`src/rtl/pkt_deframer_if.sv`:
```
// Bit-stream side and frame-readout side of the packet deframer.
// The DUT connects through 'slave', the driver/readout logic through 'master'.
interface pkt_deframer_if #(
    parameter int HDR_LEN = 27,
    parameter int PAY_LEN = 32
);
    logic               sh_en;
    logic               bit_in;
    logic               fsm_rst;
    logic               rx_en;
    logic               tx_rdy;
    logic [HDR_LEN-1:0] hdr_data;
    logic [PAY_LEN-1:0] pay_data;
    logic               frame_vld;
    logic               sync_err;
    logic               overrun;
    logic               busy;

    modport slave (
        input  sh_en, bit_in, fsm_rst, rx_en, tx_rdy,
        output hdr_data, pay_data, frame_vld, sync_err, overrun, busy
    );

    modport master (
        output sh_en, bit_in, fsm_rst, rx_en, tx_rdy,
        input  hdr_data, pay_data, frame_vld, sync_err, overrun, busy
    );
endinterface

```
`src/rtl/pkt_deframer.sv`:
```
// Packet deframer: hunts for an all-ones preamble, captures the header,
// checks the all-ones sync field, captures the payload and holds the frame
// until the TX side accepts it. The FSM only moves on bit strobes, except
// for the HOLD exit on tx_rdy and the restart paths.
module pkt_deframer #(
    parameter int PRE_LEN  = 8,
    parameter int HDR_LEN  = 27,
    parameter int SYNC_LEN = 8,
    parameter int PAY_LEN  = 32,
    parameter int CNT_W    = 6
) (
    input  logic            i_clk,
    input  logic            i_rst,     // async, active low
    pkt_deframer_if.slave   bus
);
    typedef enum logic [2:0] {S_HUNT, S_HDR, S_SYNC, S_PAY, S_HOLD} state_t;

    localparam logic [CNT_W-1:0] PRE_LAST  = CNT_W'(PRE_LEN  - 1);
    localparam logic [CNT_W-1:0] HDR_LAST  = CNT_W'(HDR_LEN  - 1);
    localparam logic [CNT_W-1:0] SYNC_LAST = CNT_W'(SYNC_LEN - 1);
    localparam logic [CNT_W-1:0] PAY_LAST  = CNT_W'(PAY_LEN  - 1);

    state_t             r_state,  w_state_nxt;
    logic [CNT_W-1:0]   r_cnt,    w_cnt_nxt;
    logic [HDR_LEN-1:0] r_hdr,    w_hdr_nxt;
    logic [PAY_LEN-1:0] r_pay,    w_pay_nxt;
    logic               r_sync_err, w_sync_err_nxt;
    logic               r_overrun,  w_overrun_nxt;
    logic               r_frame_vld;
    logic               r_busy;
    logic               w_bit_ev;

    // A strobe only counts as a bit while the receive window is open.
    assign w_bit_ev = bus.sh_en & bus.rx_en;

    // Next-state, counter and shift-register update; restart paths take priority.
    always_comb begin
        w_state_nxt    = r_state;
        w_cnt_nxt      = r_cnt;
        w_hdr_nxt      = r_hdr;
        w_pay_nxt      = r_pay;
        w_sync_err_nxt = 1'b0;
        w_overrun_nxt  = 1'b0;
        if (bus.fsm_rst) begin
            w_state_nxt = S_HUNT;
            w_cnt_nxt   = '0;
        end else if (!bus.rx_en && r_state != S_HOLD) begin
            w_state_nxt = S_HUNT;
            w_cnt_nxt   = '0;
        end else begin
            case (r_state)
                S_HUNT: if (w_bit_ev) begin
                    if (!bus.bit_in)          w_cnt_nxt = '0;
                    else if (r_cnt == PRE_LAST) begin
                        w_state_nxt = S_HDR;
                        w_cnt_nxt   = '0;
                    end else                  w_cnt_nxt = r_cnt + 1'b1;
                end
                S_HDR: if (w_bit_ev) begin
                    w_hdr_nxt = {r_hdr[HDR_LEN-2:0], bus.bit_in};
                    if (r_cnt == HDR_LAST) begin
                        w_state_nxt = S_SYNC;
                        w_cnt_nxt   = '0;
                    end else                  w_cnt_nxt = r_cnt + 1'b1;
                end
                S_SYNC: if (w_bit_ev) begin
                    if (!bus.bit_in) begin
                        // header stays in the register but is stale from here on
                        w_sync_err_nxt = 1'b1;
                        w_state_nxt    = S_HUNT;
                        w_cnt_nxt      = '0;
                    end else if (r_cnt == SYNC_LAST) begin
                        w_state_nxt = S_PAY;
                        w_cnt_nxt   = '0;
                    end else                  w_cnt_nxt = r_cnt + 1'b1;
                end
                S_PAY: if (w_bit_ev) begin
                    w_pay_nxt = {r_pay[PAY_LEN-2:0], bus.bit_in};
                    if (r_cnt == PAY_LAST) begin
                        w_state_nxt = S_HOLD;
                        w_cnt_nxt   = '0;
                    end else                  w_cnt_nxt = r_cnt + 1'b1;
                end
                S_HOLD: begin
                    // a strobe here is dropped even if tx_rdy releases the frame on this edge
                    w_overrun_nxt = w_bit_ev;
                    if (bus.tx_rdy) w_state_nxt = S_HUNT;
                end
                default: begin
                    w_state_nxt = S_HUNT;
                    w_cnt_nxt   = '0;
                end
            endcase
        end
    end

    // State and output registers; flags are decoded from the next state so they track it exactly.
    always_ff @(posedge i_clk or negedge i_rst) begin
        if (!i_rst) begin
            r_state     <= S_HUNT;
            r_cnt       <= '0;
            r_hdr       <= '0;
            r_pay       <= '0;
            r_sync_err  <= 1'b0;
            r_overrun   <= 1'b0;
            r_frame_vld <= 1'b0;
            r_busy      <= 1'b0;
        end else begin
            r_state     <= w_state_nxt;
            r_cnt       <= w_cnt_nxt;
            r_hdr       <= w_hdr_nxt;
            r_pay       <= w_pay_nxt;
            r_sync_err  <= w_sync_err_nxt;
            r_overrun   <= w_overrun_nxt;
            r_frame_vld <= (w_state_nxt == S_HOLD);
            r_busy      <= (w_state_nxt == S_HDR) || (w_state_nxt == S_SYNC) ||
                           (w_state_nxt == S_PAY);
        end
    end

    assign bus.hdr_data  = r_hdr;
    assign bus.pay_data  = r_pay;
    assign bus.frame_vld = r_frame_vld;
    assign bus.sync_err  = r_sync_err;
    assign bus.overrun   = r_overrun;
    assign bus.busy      = r_busy;
endmodule
```
`src/flat_wrapper.sv`:
```
// flat-port wrapper written by rule: the top's interface ports become plain ports
module pkt_deframer_flat 
#(
    parameter int PRE_LEN  = 8,
    parameter int HDR_LEN  = 27,
    parameter int SYNC_LEN = 8,
    parameter int PAY_LEN  = 32,
    parameter int CNT_W    = 6
)
  (i_clk, i_rst, bus_sh_en, bus_bit_in, bus_fsm_rst, bus_rx_en, bus_tx_rdy, bus_hdr_data, bus_pay_data, bus_frame_vld, bus_sync_err, bus_overrun, bus_busy);
  pkt_deframer_if #(.HDR_LEN(HDR_LEN), .PAY_LEN(PAY_LEN)) bus_i ();
  input  logic i_clk;
  input  logic i_rst;
  input wire logic [$bits(bus_i.sh_en)-1:0] bus_sh_en;
  input wire logic [$bits(bus_i.bit_in)-1:0] bus_bit_in;
  input wire logic [$bits(bus_i.fsm_rst)-1:0] bus_fsm_rst;
  input wire logic [$bits(bus_i.rx_en)-1:0] bus_rx_en;
  input wire logic [$bits(bus_i.tx_rdy)-1:0] bus_tx_rdy;
  output wire logic [$bits(bus_i.hdr_data)-1:0] bus_hdr_data;
  output wire logic [$bits(bus_i.pay_data)-1:0] bus_pay_data;
  output wire logic [$bits(bus_i.frame_vld)-1:0] bus_frame_vld;
  output wire logic [$bits(bus_i.sync_err)-1:0] bus_sync_err;
  output wire logic [$bits(bus_i.overrun)-1:0] bus_overrun;
  output wire logic [$bits(bus_i.busy)-1:0] bus_busy;
  assign bus_i.sh_en = bus_sh_en;
  assign bus_i.bit_in = bus_bit_in;
  assign bus_i.fsm_rst = bus_fsm_rst;
  assign bus_i.rx_en = bus_rx_en;
  assign bus_i.tx_rdy = bus_tx_rdy;
  assign bus_hdr_data = bus_i.hdr_data;
  assign bus_pay_data = bus_i.pay_data;
  assign bus_frame_vld = bus_i.frame_vld;
  assign bus_sync_err = bus_i.sync_err;
  assign bus_overrun = bus_i.overrun;
  assign bus_busy = bus_i.busy;
  pkt_deframer #(.PRE_LEN(PRE_LEN), .HDR_LEN(HDR_LEN), .SYNC_LEN(SYNC_LEN), .PAY_LEN(PAY_LEN), .CNT_W(CNT_W)) u_core (.i_clk(i_clk), .i_rst(i_rst), .bus(bus_i));
endmodule
```
`config.mk`:
```
export PLATFORM = ihp-sg13g2
export DESIGN_NAME = pkt_deframer_flat
export DESIGN_NICKNAME = d
export VERILOG_FILES = /design/src/rtl/pkt_deframer_if.sv /design/src/rtl/pkt_deframer.sv /design/src/flat_wrapper.sv
export SDC_FILE = /design/constraint.sdc
export NUM_CORES = 1
export LEC_CHECK = 0
export ABC_AREA = 1
export BUFFER_PORTS_ARGS = -buffer_cell sg13g2_buf_2
export CORE_MARGIN = 20
export CORE_UTILIZATION = 40
export DETAILED_ROUTE_END_ITERATION = 16
export PLACE_DENSITY = 0.61
export SETUP_SLACK_MARGIN = 0.5
export SYNTH_ARGS = -nofsm -noshare
export SYNTH_HDL_FRONTEND = slang
export SYNTH_SLANG_ARGS = --single-unit
```
`constraint.sdc`:
```
create_clock -name i_clk -period 1.4 [get_ports i_clk]
set_input_delay 0.28 -clock i_clk [delete_from_list [all_inputs] [get_ports i_clk]]
set_output_delay 0.28 -clock i_clk [all_outputs]
set_load 0.02 [all_outputs]
```
# Word level (Yosys, flattened, before mapping)
# Index checks and enable logic that the tools add are counted.
[word_totals]
mem_bits_rw = 0
memories = 0
in_bits = 7
elab_cells = 69
out_inout_bits = 63
reg_bits = 72
latch_bits = 0
romBits = 0
[op_classes]
mux = 32
div_mod_pow = 0
eq_ne = 16
n_lt_le_gt_ge = 0
n_bitwise = 3
n_addsub = 1
n_mul = 0
reduce_logical = 9
shifts = 0
[ops]
columns = ["operator", "n"]
rows = [
  ["6-bit 2-to-1 mux", 9],
  ["3-bit 2-to-1 mux", 13],
  ["6-bit one-hot mux with 4 select lines", 1],
  ["3-bit one-hot mux with 5 select lines", 1],
  ["3-bit by 2-bit equality test with 1-bit output, second input constant", 4],
  ["6-bit by 5-bit equality test with 1-bit output, second input constant", 2],
  ["4-bit AND reduction", 3],
  ["1-bit 2-to-1 mux", 8],
  ["4-bit by 2-bit != test with 1-bit output, second input constant", 2],
  ["6-bit by 1-bit adder with 6-bit output, second input constant", 1],
  ["3-bit by 1-bit equality test with 1-bit output, second input constant", 2],
  ["3-bit equality test, second input constant", 2],
  ["6-bit by 3-bit equality test with 1-bit output, second input constant", 1],
  ["4-bit by 1-bit != test with 1-bit output, second input constant", 1],
  ["3-bit zero test", 1],
  ["3-bit by 2-bit != test with 1-bit output, second input constant", 1],
  ["3-bit != test, second input constant", 1],
  ["1-bit logical OR", 2],
  ["1-bit NOT", 2],
  ["2-bit OR reduction", 1],
  ["1-bit bitwise AND", 1],
  ["1-bit logical AND", 1],
  ["1-bit zero test", 1],
]

# Longest topological paths before layout
# Gate-level depths: netlist (run 1).
[depth]
word_depth = 10
depth_mapped = 9
depth_no_buf = 9

# Least setup slack after synthesis (run 1)
# OpenSTA, ideal clock, no wires.
[synth_timing]
path_type = "register to register"
from = "reg, netlist name u_core.bus.frame_vld"
to = "reg u_core.r_pay[29] (netlist: u_core.bus.pay_data[29])"
setup_ps = 119
arrival_ps = 959
n_path_buf = 2
path_slack_ps = 322
t_required_ps = 1281
stages_incl_launch_ff = 7
cell_sequence = "dfrbpq_1 nand3_1 a21oi_2 nand2_2 buf_8 buf_16 mux2_1"
[synth_lines]
columns = ["element", "line_no", "rtl"]
rows = [
  ["to (signal assigned)", "pkt_deframer.sv:112", "r_pay <= w_pay_nxt;"],
  ["to (decl)", "pkt_deframer.sv:26", "logic [PAY_LEN-1:0] r_pay, w_pay_nxt;"],
]

# Worst setup path after layout (run 1)
[layout_timing]
from = "reg u_core.r_state[0]"
to = "reg u_core.r_pay[16] (netlist: u_core.bus.pay_data[16])"
[layout_via]
elab_chain_cells = 4
elab_cells_between_ends = 5
cone_classes = "eq/ne: 2; bitwise: 1; reduce/logical: 2"
[layout_lines]
columns = ["element", "line_no", "rtl"]
rows = [
  ["from (decl)", "pkt_deframer.sv:23", "state_t r_state, w_state_nxt;"],
  ["from (signal assigned)", "pkt_deframer.sv:109", "r_state <= w_state_nxt;"],
  ["3-bit != test", "pkt_deframer.sv:47", "end else if (!bus.rx_en && r_state != S_HOLD) begin"],
  ["1-bit logical AND", "pkt_deframer.sv:47", ""],
  ["1-bit NOT (no line)", "--", ""],
  ["4-bit AND reduction (no line) (*)", "--", ""],
]
# Every way passes the cells marked *; elsewhere a longest branch is shown, timed or not.
# A chain may end at the register's enable or synchronous reset.

==> flow_summary.yaml, run 1 <==
run_status:
  status: "finished, violations left"
  violations: "fanout limit"
timing:
  fmax_mhz: 930.2
  period_minus_slack_ps: 1075
  tightest_slew_ps: 228.8
  setup_viol: 0
  fin_skew_ps: 6.621
  relSlewSlack_pct: 90.88
  rsz0062_at_grt: "yes"
  drv_fanout: 1
  fin_crit_sh_pct: 76.79
  finalHoldViolations: 0
  setup_tns_ps: 0
  drv_slew: 0
place:
  postPlaceCellArea_um2: 6182
  dpl.hpwl_um: 7135
  io_buffers: 69
  gp_congestion: 0.5069
min_path:
  hold_end: "u_core.bus.frame_vld"
  whs_path_depth: 2
  hp-start: "bus_fsm_rst"
  hold_path.class: "primary input to register"
global_routing:
  grt_pass1_vias: 2498
  grt_max_degree: 17
  grt_overflow: 0
  antenna_found_initial: 0
  grt_first_pass_wirelength_um: 16690
  grt_usage_pct: 6.204
route:
  drt-pass1-iter-count: 4
  route.vias.total: 2317
  avgRoutedWirePerCell_um: 24.44
  metal4_wirelength_um: 177
  ant_nets: 0
  metal2_length_um: 6447
  drt_wl_total_um: 11240
  dr_wl_metal3_um: 4617
  drcViolationCount: 0
  drt_iter0_markers: 94
  routed_via_density: 5.037
setup_path:
  criticalPathCategory: "register to register"
  r2r_slack_ps: 320
  critPathArrivalTime_ps: 1290
  reg2regPathDepth: 8
  critPathLaunchType: "register"
  r2r-start: "u_core.r_state[0]"
  crit_fanout: 7
  r2r-end: "u_core.bus.pay_data[16]"
  crit_required_ps: 1620
  critPathCaptureType: "register"
layout:
  fin_nets: 454
  final_common_cell: "buf_1"
  antenna_cells: 0
  syn_to_final_growth_pct: 59.24
  drive_gt1_share_pct: 43.48
  finish.utilization_pct: 65.97
  design_area_um2: 8725
  final_cell_mix: "buf_1 (107), buf_8 (88), dfrbpq_2 (62)"
synthesis:
  syn_nets: 247
  yosysSeqAreaShare_pct: 63.48
  synthDistinctLibCells: 24
  syn_avg_cell_area_um2: 22.83
  ys_warn_count: 1
  ys.flop_type: "dfrbpq_1"
  synthCells: 240
  synth_seq_cells: 71
  syn_area_um2: 5479
clock_network:
  hold_buffers: 0
  clk_latency_ps: 330
  cts_num_sinks: 71
  clockBufferDepth: 2
  cts_buffers: 17
  cts.clk_slew.worst_paths_ps: 30
  htree_levels: 4
  cts_tree: "done"
  cts_root_buf: "buf_4"
floorplanning:
  ios: 70
  die_h_um: 157.0
  n_tap_cell: 0
  die_x_um: 157.0
  start_util_pct: 41.43
  num_rows: 30
  die_area_um2: 24660
  coreArea_um2: 13230
power:
  p_per_area_nw_per_um2: 504.3
  vdd_drop_max_uv: 4966
  power_w: 0.004401
  power_leakage_nw: 382.0
job:
  cap_violations: 0
==> cell families (layout without fill, tap and decap cells) <==
| logic type | Yosys count | count (layout) | share of synthesized area, % |
|---|---|---|---|
| buf+inv | 27 | 247 | 5.298 |
| mux | 51 | 51 | 16.89 |
| simple gates | 67 | 67 | 9.934 |
| compound gates | 21 | 21 | 3.609 |
| xor+xnor | 3 | 3 | 0.7947 |
| flops | 71 | 71 | 63.48 |
==> power breakdown <==
group	internal, W	switching, W	total [W]
clock network	0.000927	0.000569	0.00150
logic	0.0000507	0.0000694	0.000120
registers	0.00277	0.0000142	0.00278
==> worst max-delay path by stage <==
| stage | startpoint | endpoint | cells after the start | slack (ps) |
|---|---|---|---|---|
| final | u_core.r_state[0] | u_core.bus.pay_data[16] | 8 | 320 |
| after global routing | u_core.r_state[0] | u_core.bus.pay_data[27] | 8 | 280 |
| after CTS | u_core.r_state[0] | u_core.r_cnt[1] | 8 | 400 |
| after detailed placement | bus_rx_en | u_core.bus.hdr_data[12] | 6 | 200 |
| after global placement | bus_rx_en | u_core.bus.pay_data[29] | 7 | 230 |
| after floorplan | u_core.bus.frame_vld | u_core.bus.pay_data[29] | 6 | 380 |
==> sequential cells by signal, summed over array words and instances (netlist names) <==
name	flops
u_core.bus.pay_data	32
u_core.bus.busy	1
u_core.r_cnt	6
u_core.bus.frame_vld	1
u_core.bus.hdr_data	27
u_core.r_state	2
u_core.bus.sync_err	1
u_core.bus.overrun	1
==> cell usage after synthesis, types with 3 or more instances <==
library cell / n / area share, %
dfrbpq_1: 71 / 63
nand3_1: 8 / 1.3
nand2_1: 29 / 3.8
nor2_1: 14 / 1.9
buf_4: 4 / 1.1
mux2_1: 51 / 17
o21ai_1: 8 / 1.3
inv_1: 17 / 1.7
nor3_1: 4 / 0.66
a21oi_1: 11 / 1.8
xnor2_1: 3 / 0.79
nor2b_1: 3 / 0.50
==> worst max-delay path: stages, from the launching register on <==
cell and delay, ps:
dfrbpq_2 190, inv_2 30, nand3_1 110, buf_2 110, a21oi_2 100, nand2_2 90, buf_8 100, buf_4 100
mux2_1 130
==> timing repair <==
| action | in CTS | in global routing |
|---|---|---|
| setup endpoints to repair | 129 | 131 |
| setup buffers | 75 | 25 |
| pin swaps | 8 | 8 |
| resized for setup | 144 | 29 |
==> metal layers <==
| layer | part of all wire (%) | track usage (%) | vias to the layer above |
|---|---|---|---|
| Metal5 | 0 | 0 | - |
| Metal4 | 1.6 | 0 | 0 |
| Metal3 | 41 | 9.486 | 28 |
| Metal2 | 57 | 16.11 | 991 |
| Metal1 | - | - | 1298 |
==> per-stage QoR <==
step	cells	hold slack, ps	worst slack, ps
finish	460	102.9	325.0
global route	460	84.76	283.7
CTS	435	87.93	402.0
detailed placement	328	295.7	203.3
global placement	328	289.2	227.1
floorplan	240	288.2	377.3
==> layout make-up <==
cell class	instances	area (µm²)
Clock buffer	23	435.5
Clock inverter	9	48.99
Inverter	20	117.9
Fill cell	592	4502
Sequential cell	71	3591
Timing Repair Buffer	195	2725
Multi-Input combinational cell	142	1807
Power figures use the tool's default switching activity.
==> run 2: changes to the inputs <==
--- a/config.mk
+++ b/config.mk
@@ -10,7 +10,7 @@
 export CORE_MARGIN = 20
 export CORE_UTILIZATION = 40
 export DETAILED_ROUTE_END_ITERATION = 16
-export PLACE_DENSITY = 0.61
+export PLACE_DENSITY = 0.63
 export SETUP_SLACK_MARGIN = 0.5
 export SYNTH_ARGS = -nofsm -noshare
 export SYNTH_HDL_FRONTEND = slang
==> constraint.sdc (replaced) <==
create_clock -name i_clk -period 0.9 [get_ports i_clk]
set_input_delay 0.18 -clock i_clk [delete_from_list [all_inputs] [get_ports i_clk]]
set_output_delay 0.18 -clock i_clk [all_outputs]
set_load 0.02 [all_outputs]
==> run 2 against run 1 <==
  * The flow finishes with violations (fanout limit, setup timing)
  * Wire length grew 7.5%
  * Worst setup slack lost 490 ps
  * Count of clock-buffer cells in the layout is the same
  * Sequential share of layout area shrank 2.3 points
  * First-iteration DRC count grew 15%
  * Flip-flop and latch count is the same
  * Combinational power grew 79%
  * Clock power grew 57%
  * Critical path type unchanged
  * Critical endpoint is now u_core.bus.pay_data[3]
  * Largest cell class unchanged
==> flow_summary.yaml, run 2 (synthesized netlist as in run 1, its figures left out) <==
power:
  power_leakage_nw: 363.4
  p_per_area_nw_per_um2: 746.3
  vdd_drop_max_uv: 8636
clock_network:
  cts_tree: "done"
  cts_num_sinks: 71
  clk_latency_ps: 330
  cts_root_buf: "buf_4"
  cts.clk_slew.worst_paths_ps: 40
  cts_buffers: 17
  clockBufferDepth: 2
  htree_levels: 4
layout:
  final_cells: 484
  antenna_cells: 0
  fin_nets: 478
  drive_gt1_share_pct: 46.07
  syn_to_final_growth_pct: 68.91
  design_area_um2: 9255
  final_common_cell: "buf_1"
  final_cell_mix: "buf_1 (119), buf_8 (93), dfrbpq_2 (66)"
  largest_reg_flops: 32
setup_path:
  crit_end: "u_core.bus.pay_data[3]"
  critPathArrivalTime_ps: 1270
  startpoint: "u_core.r_state[1]"
  path_common_cell: "buf_8"
  crit_required_ps: 1110
  critPathCaptureType: "register"
  r2r_slack_ps: -160
  max_stage_delay_ps: 200
  crit_chain: "inv_4 > nand3_1 > buf_1 > a21oi_2 > nand2_2 > buf_8 > buf_8 > mux2_1"
  critPathLaunchType: "register"
  r2r-end: "u_core.bus.pay_data[3]"
  crit_slowest_cell: "dfrbpq_2"
  reg2regPathDepth: 8
  r2r-start: "u_core.r_state[1]"
  crit_fanout: 8
  criticalPathCategory: "register to register"
timing:
  worst_slack_ps: -161.9
  rsz0062_at_grt: "yes"
  drv_slew: 0
  period_minus_slack_ps: 1062
  drv_fanout: 1
  holdWs_ps: 12.05
  tightest_slew_ps: 186.6
  setup_viol: 70
  fin_crit_sh_pct: 118.0
  fmax_mhz: 941.7
  finalHoldViolations: 0
  fin_skew_ps: 4.273
  setup_tns_ps: -7990
  relSlewSlack_pct: 92.56
global_routing:
  grt_usage_pct: 6.861
  grt_overflow: 0
  antenna_found_initial: 0
  grt.metal3_usage_pct: 8.692
  grt_use_metal4_pct: 0
  grt_first_pass_wirelength_um: 18530
  metal2_usage_pct: 20.17
  busiest_layer: "Metal2"
  grt_max_degree: 17
  grt_pass1_vias: 2592
route:
  avgRoutedWirePerCell_um: 24.96
  route.vias.total: 2434
  drcViolationCount: 0
  routed_via_density: 5.029
  drt-pass1-iter-count: 4
  ant_nets: 0
  drt_iter0_markers: 108
  drt_wl_total_um: 12080
floorplanning:
  num_rows: 30
  ios: 70
  n_tap_cell: 0
  coreArea_um2: 13230
  die_h_um: 157.0
  die_area_um2: 24660
  start_util_pct: 41.43
  die_x_um: 157.0
run_status:
  violations: "fanout limit, setup timing"
  status: "finished, violations left"
place:
  placed_cells: 367
  dpl.hpwl_um: 7535
  postPlaceCellArea_um2: 6655
  io_buffers: 69
  gp_congestion: 0.4825
min_path:
  whs_path_depth: 2
  hold_path.class: "primary input to register"
job:
  cap_violations: 0
-- run 2: worst max-delay path: cells and delay by family, from the launching register on --
| kind | cells | cell delay, ps |
|---|---|---|
| and+or+nand+nor | 2 | 180 |
| AOI/OAI and AO/OA | 1 | 90 |
| DFF | 1 | 200 |
| muxes | 1 | 130 |
| buffers and inverters | 4 | 350 |
-- run 2: worst min path at each step --
stage	from	end	slack [ps]
after floorplan	bus_fsm_rst	u_core.bus.frame_vld	230
after global placement	u_core.bus.hdr_data[26]	u_core.bus.hdr_data[26]	280
after detailed placement	u_core.bus.pay_data[31]	u_core.bus.pay_data[31]	290
after CTS	bus_fsm_rst	u_core.bus.frame_vld	1
after global routing	bus_fsm_rst	u_core.bus.frame_vld	8
final	bus_fsm_rst	u_core.bus.frame_vld	10
-- run 2: cell type report --
cell class / instances / area [µm²]
timing repair buffer: 219 / 3222
multi-input combinational: 142 / 1831
clock inverter: 9 / 48.99
clock buffer: 23 / 435.5
inverter: 20 / 119.8
fill: 549 / 3972
sequential: 71 / 3598
-- run 2: metrics by stage --
step,power (W),worst slack (ps),util [%]
after floorplan,0.004430,-122.7,-
after global placement,0.004543,-107.9,50.32
after detailed placement,0.004545,-110.4,50.32
after CTS,0.006916,-83.84,68.82
after global routing,0.007093,-212.6,69.97
final,0.006908,-161.9,69.97
-- run 2: report_power, final --
group / switching (W) / internal (W) / total (W)
logic: 0.000114 / 0.000101 / 0.000215
registers: 0.0000245 / 0.00431 / 0.00434
clock network: 0.000912 / 0.00144 / 0.00235
total: 0.00105 / 0.00586 / 0.00691
-- run 2: repair_timing --
| item | in CTS | in global routing |
|---|---|---|
| pin swaps | 6 | 7 |
| setup buffers | 67 | 18 |
| setup endpoints to repair | 158 | 134 |
| hold buffers | 0 | 0 |
| resized for setup | 173 | 8 |
-- run 2: routing by layer --
metal   vias up  share of wire, %  wire, µm
Metal1     1344                 -         -
Metal2     1076                65      7828
Metal3       14                34      4167
Metal4        0              0.70        84
Metal5        -                 0         0
==> run 3: changes to the inputs <==
--- a/config.mk
+++ b/config.mk
@@ -7,7 +7,6 @@
 export LEC_CHECK = 0
 export ABC_AREA = 1
 export BUFFER_PORTS_ARGS = -buffer_cell sg13g2_buf_2
-export CORE_MARGIN = 20
 export CORE_UTILIZATION = 40
 export DETAILED_ROUTE_END_ITERATION = 16
 export PLACE_DENSITY = 0.63
==> run 3 against run 2 <==
  * The flow still finishes with violations (fanout limit, setup timing)
  * Wire length increased by 0.31%
  * Maximum frequency decreased by 0.49%
  * Total power decreased by 0.38%
  * Combinational power decreased by 2%
  * Sequential power about the same
  * Count of clock-buffer cells in the layout decreased by 1
  * Critical path type unchanged
  * Largest cell class unchanged
  * Highest routed layer unchanged
==> flow_summary.yaml, run 3 (synthesized netlist as in run 1, its figures left out) <==
run_status:
  status: "finished, violations left"
  violations: "fanout limit, setup timing"
min_path:
  hold_end: "u_core.bus.frame_vld"
  whs_path_depth: 3
  hold_path.class: "primary input to register"
  hp-start: "bus_tx_rdy"
floorplanning:
  ios: 70
  coreArea_um2: 13230
  start_util_pct: 41.43
  die_area_um2: 23120
  num_rows: 30
  die_x_um: 152.0
  die_h_um: 152.0
  n_tap_cell: 0
job:
  cap_violations: 0
route:
  drcViolationCount: 0
  drt-pass1-iter-count: 4
  route.vias.total: 2499
  ant_nets: 0
  avgRoutedWirePerCell_um: 24.93
  routed_via_density: 5.142
  drt_wl_total_um: 12120
  drt_iter0_markers: 163
layout:
  syn_to_final_growth_pct: 67.91
  design_area_um2: 9201
  antenna_cells: 0
  fin_nets: 481
  finish.utilization_pct: 69.56
  largest_reg_flops: 32
  final_cell_mix: "buf_1 (126), buf_8 (91), dfrbpq_2 (66)"
  final_common_cell: "buf_1"
  drive_gt1_share_pct: 44.86
global_routing:
  grt_max_degree: 17
  grt_first_pass_wirelength_um: 19210
  grt_pass1_vias: 2675
  grt_usage_pct: 7.405
  grt_overflow: 0
  antenna_found_initial: 0
clock_network:
  cts_buffers: 17
  clk_latency_ps: 330
  hold_buffers: 0
  cts_tree: "done"
  cts_num_sinks: 71
  cts.clk_slew.worst_paths_ps: 30
  cts_root_buf: "buf_4"
  htree_levels: 4
  clockBufferDepth: 2
timing:
  worst_slack_ps: -167.1
  drv_fanout: 1
  finalHoldViolations: 0
  setup_viol: 70
  fin_skew_ps: 3.826
  drv_slew: 0
  fin_crit_sh_pct: 118.6
  tightest_slew_ps: 219.1
  relSlewSlack_pct: 91.26
  rsz0062_at_grt: "yes"
  fmax_mhz: 937.1
  period_minus_slack_ps: 1067
place:
  postPlaceCellArea_um2: 6584
  dpl.hpwl_um: 7324
  io_buffers: 69
  gp_congestion: 0.5047
setup_path:
  r2r-start: "u_core.r_state[0]"
  crit_family: "simple AND/OR/NAND/NOR gates"
  crit_slowest_cell: "dfrbpq_2"
  r2r-end: "u_core.r_cnt[1]"
  criticalPathCategory: "register to register"
  reg2regPathDepth: 8
  crit_chain: "inv_2 > nand3_1 > buf_1 > o21ai_1 > nand2_2 > nand2b_1 > nand2_1 > a21oi_2"
  crit_required_ps: 1110
  critPathArrivalTime_ps: 1280
  max_stage_delay_ps: 190
  r2r_slack_ps: -170
  critPathLaunchType: "register"
  crit_fanout: 6
  cp_num_buf_inv: 2
  critPathCaptureType: "register"
power:
  power_leakage_nw: 361.3
  vdd_drop_max_uv: 12460
  p_per_area_nw_per_um2: 747.9
  power_w: 0.006881
-- run 3: cell types whose count changed in the layout (fill, tap and decap cells not counted), sizes merged --
cell	delta
buf	+2
-- run 3: area by class of cell --
cell class              count  area (µm²)
clock buffers              22       428.2
clock inverters             9       48.99
flip-flops and latches     71        3598
fillers                   559        4026
repair buffers            222        3173
multi-input cells         142        1834
inverters                  20       117.9
-- run 3: stage by stage --
stage | worst slack (ps) | std cells | hold slack (ps) | TNS (ps)
final | -167.1 | 486 | 41.86 | -5707
after global routing | -239.0 | 486 | 17.37 | -10860
after CTS | -123.1 | 470 | 29.77 | -4547
after detailed placement | -143.0 | 367 | 288.7 | -6422
after global placement | -143.1 | 367 | 287.3 | -5958
after floorplan | -122.7 | 240 | 232.7 | -3256
-- run 3: what timing repair did --
action,4_1_cts,5_1_grt
resized for setup,160,18
hold endpoints to repair,0,0
gates cloned,0,0
setup endpoints to repair,134,134
pin swaps,9,4
setup buffers,72,16
-- run 3: worst max path at each step --
stage                               from                       to  cells after the start
finish                 u_core.r_state[0]          u_core.r_cnt[1]                      8
global route           u_core.r_state[1]          u_core.r_cnt[1]                      9
CTS                    u_core.r_state[1]          u_core.r_cnt[1]                      8
detailed placement             bus_rx_en   u_core.bus.pay_data[2]                      7
global placement               bus_rx_en          u_core.r_cnt[1]                      8
floorplan           u_core.bus.frame_vld  u_core.bus.pay_data[29]                      6
-- run 3: worst reg2reg max path, stage by stage (launching register included) --
cell and delay (ps):
dfrbpq_2 190, inv_2 30, nand3_1 130, buf_1 100, o21ai_1 90, nand2_2 160, nand2b_1 90, nand2_1 80
a21oi_2 70
-- run 3: routing by layer --
metal	wire length (µm)	share of wire, %	track usage (%)
Metal5	0	0	0
Metal4	177	1.5	0
Metal3	4626	38	10.53
Metal2	7314	60	20.31
-- run 3: power by group --
part	internal [W]	switching, W
registers	0.00431	0.0000244
clock network	0.00143	0.000902
logic	0.0000921	0.000119
total	0.00584	0.00105
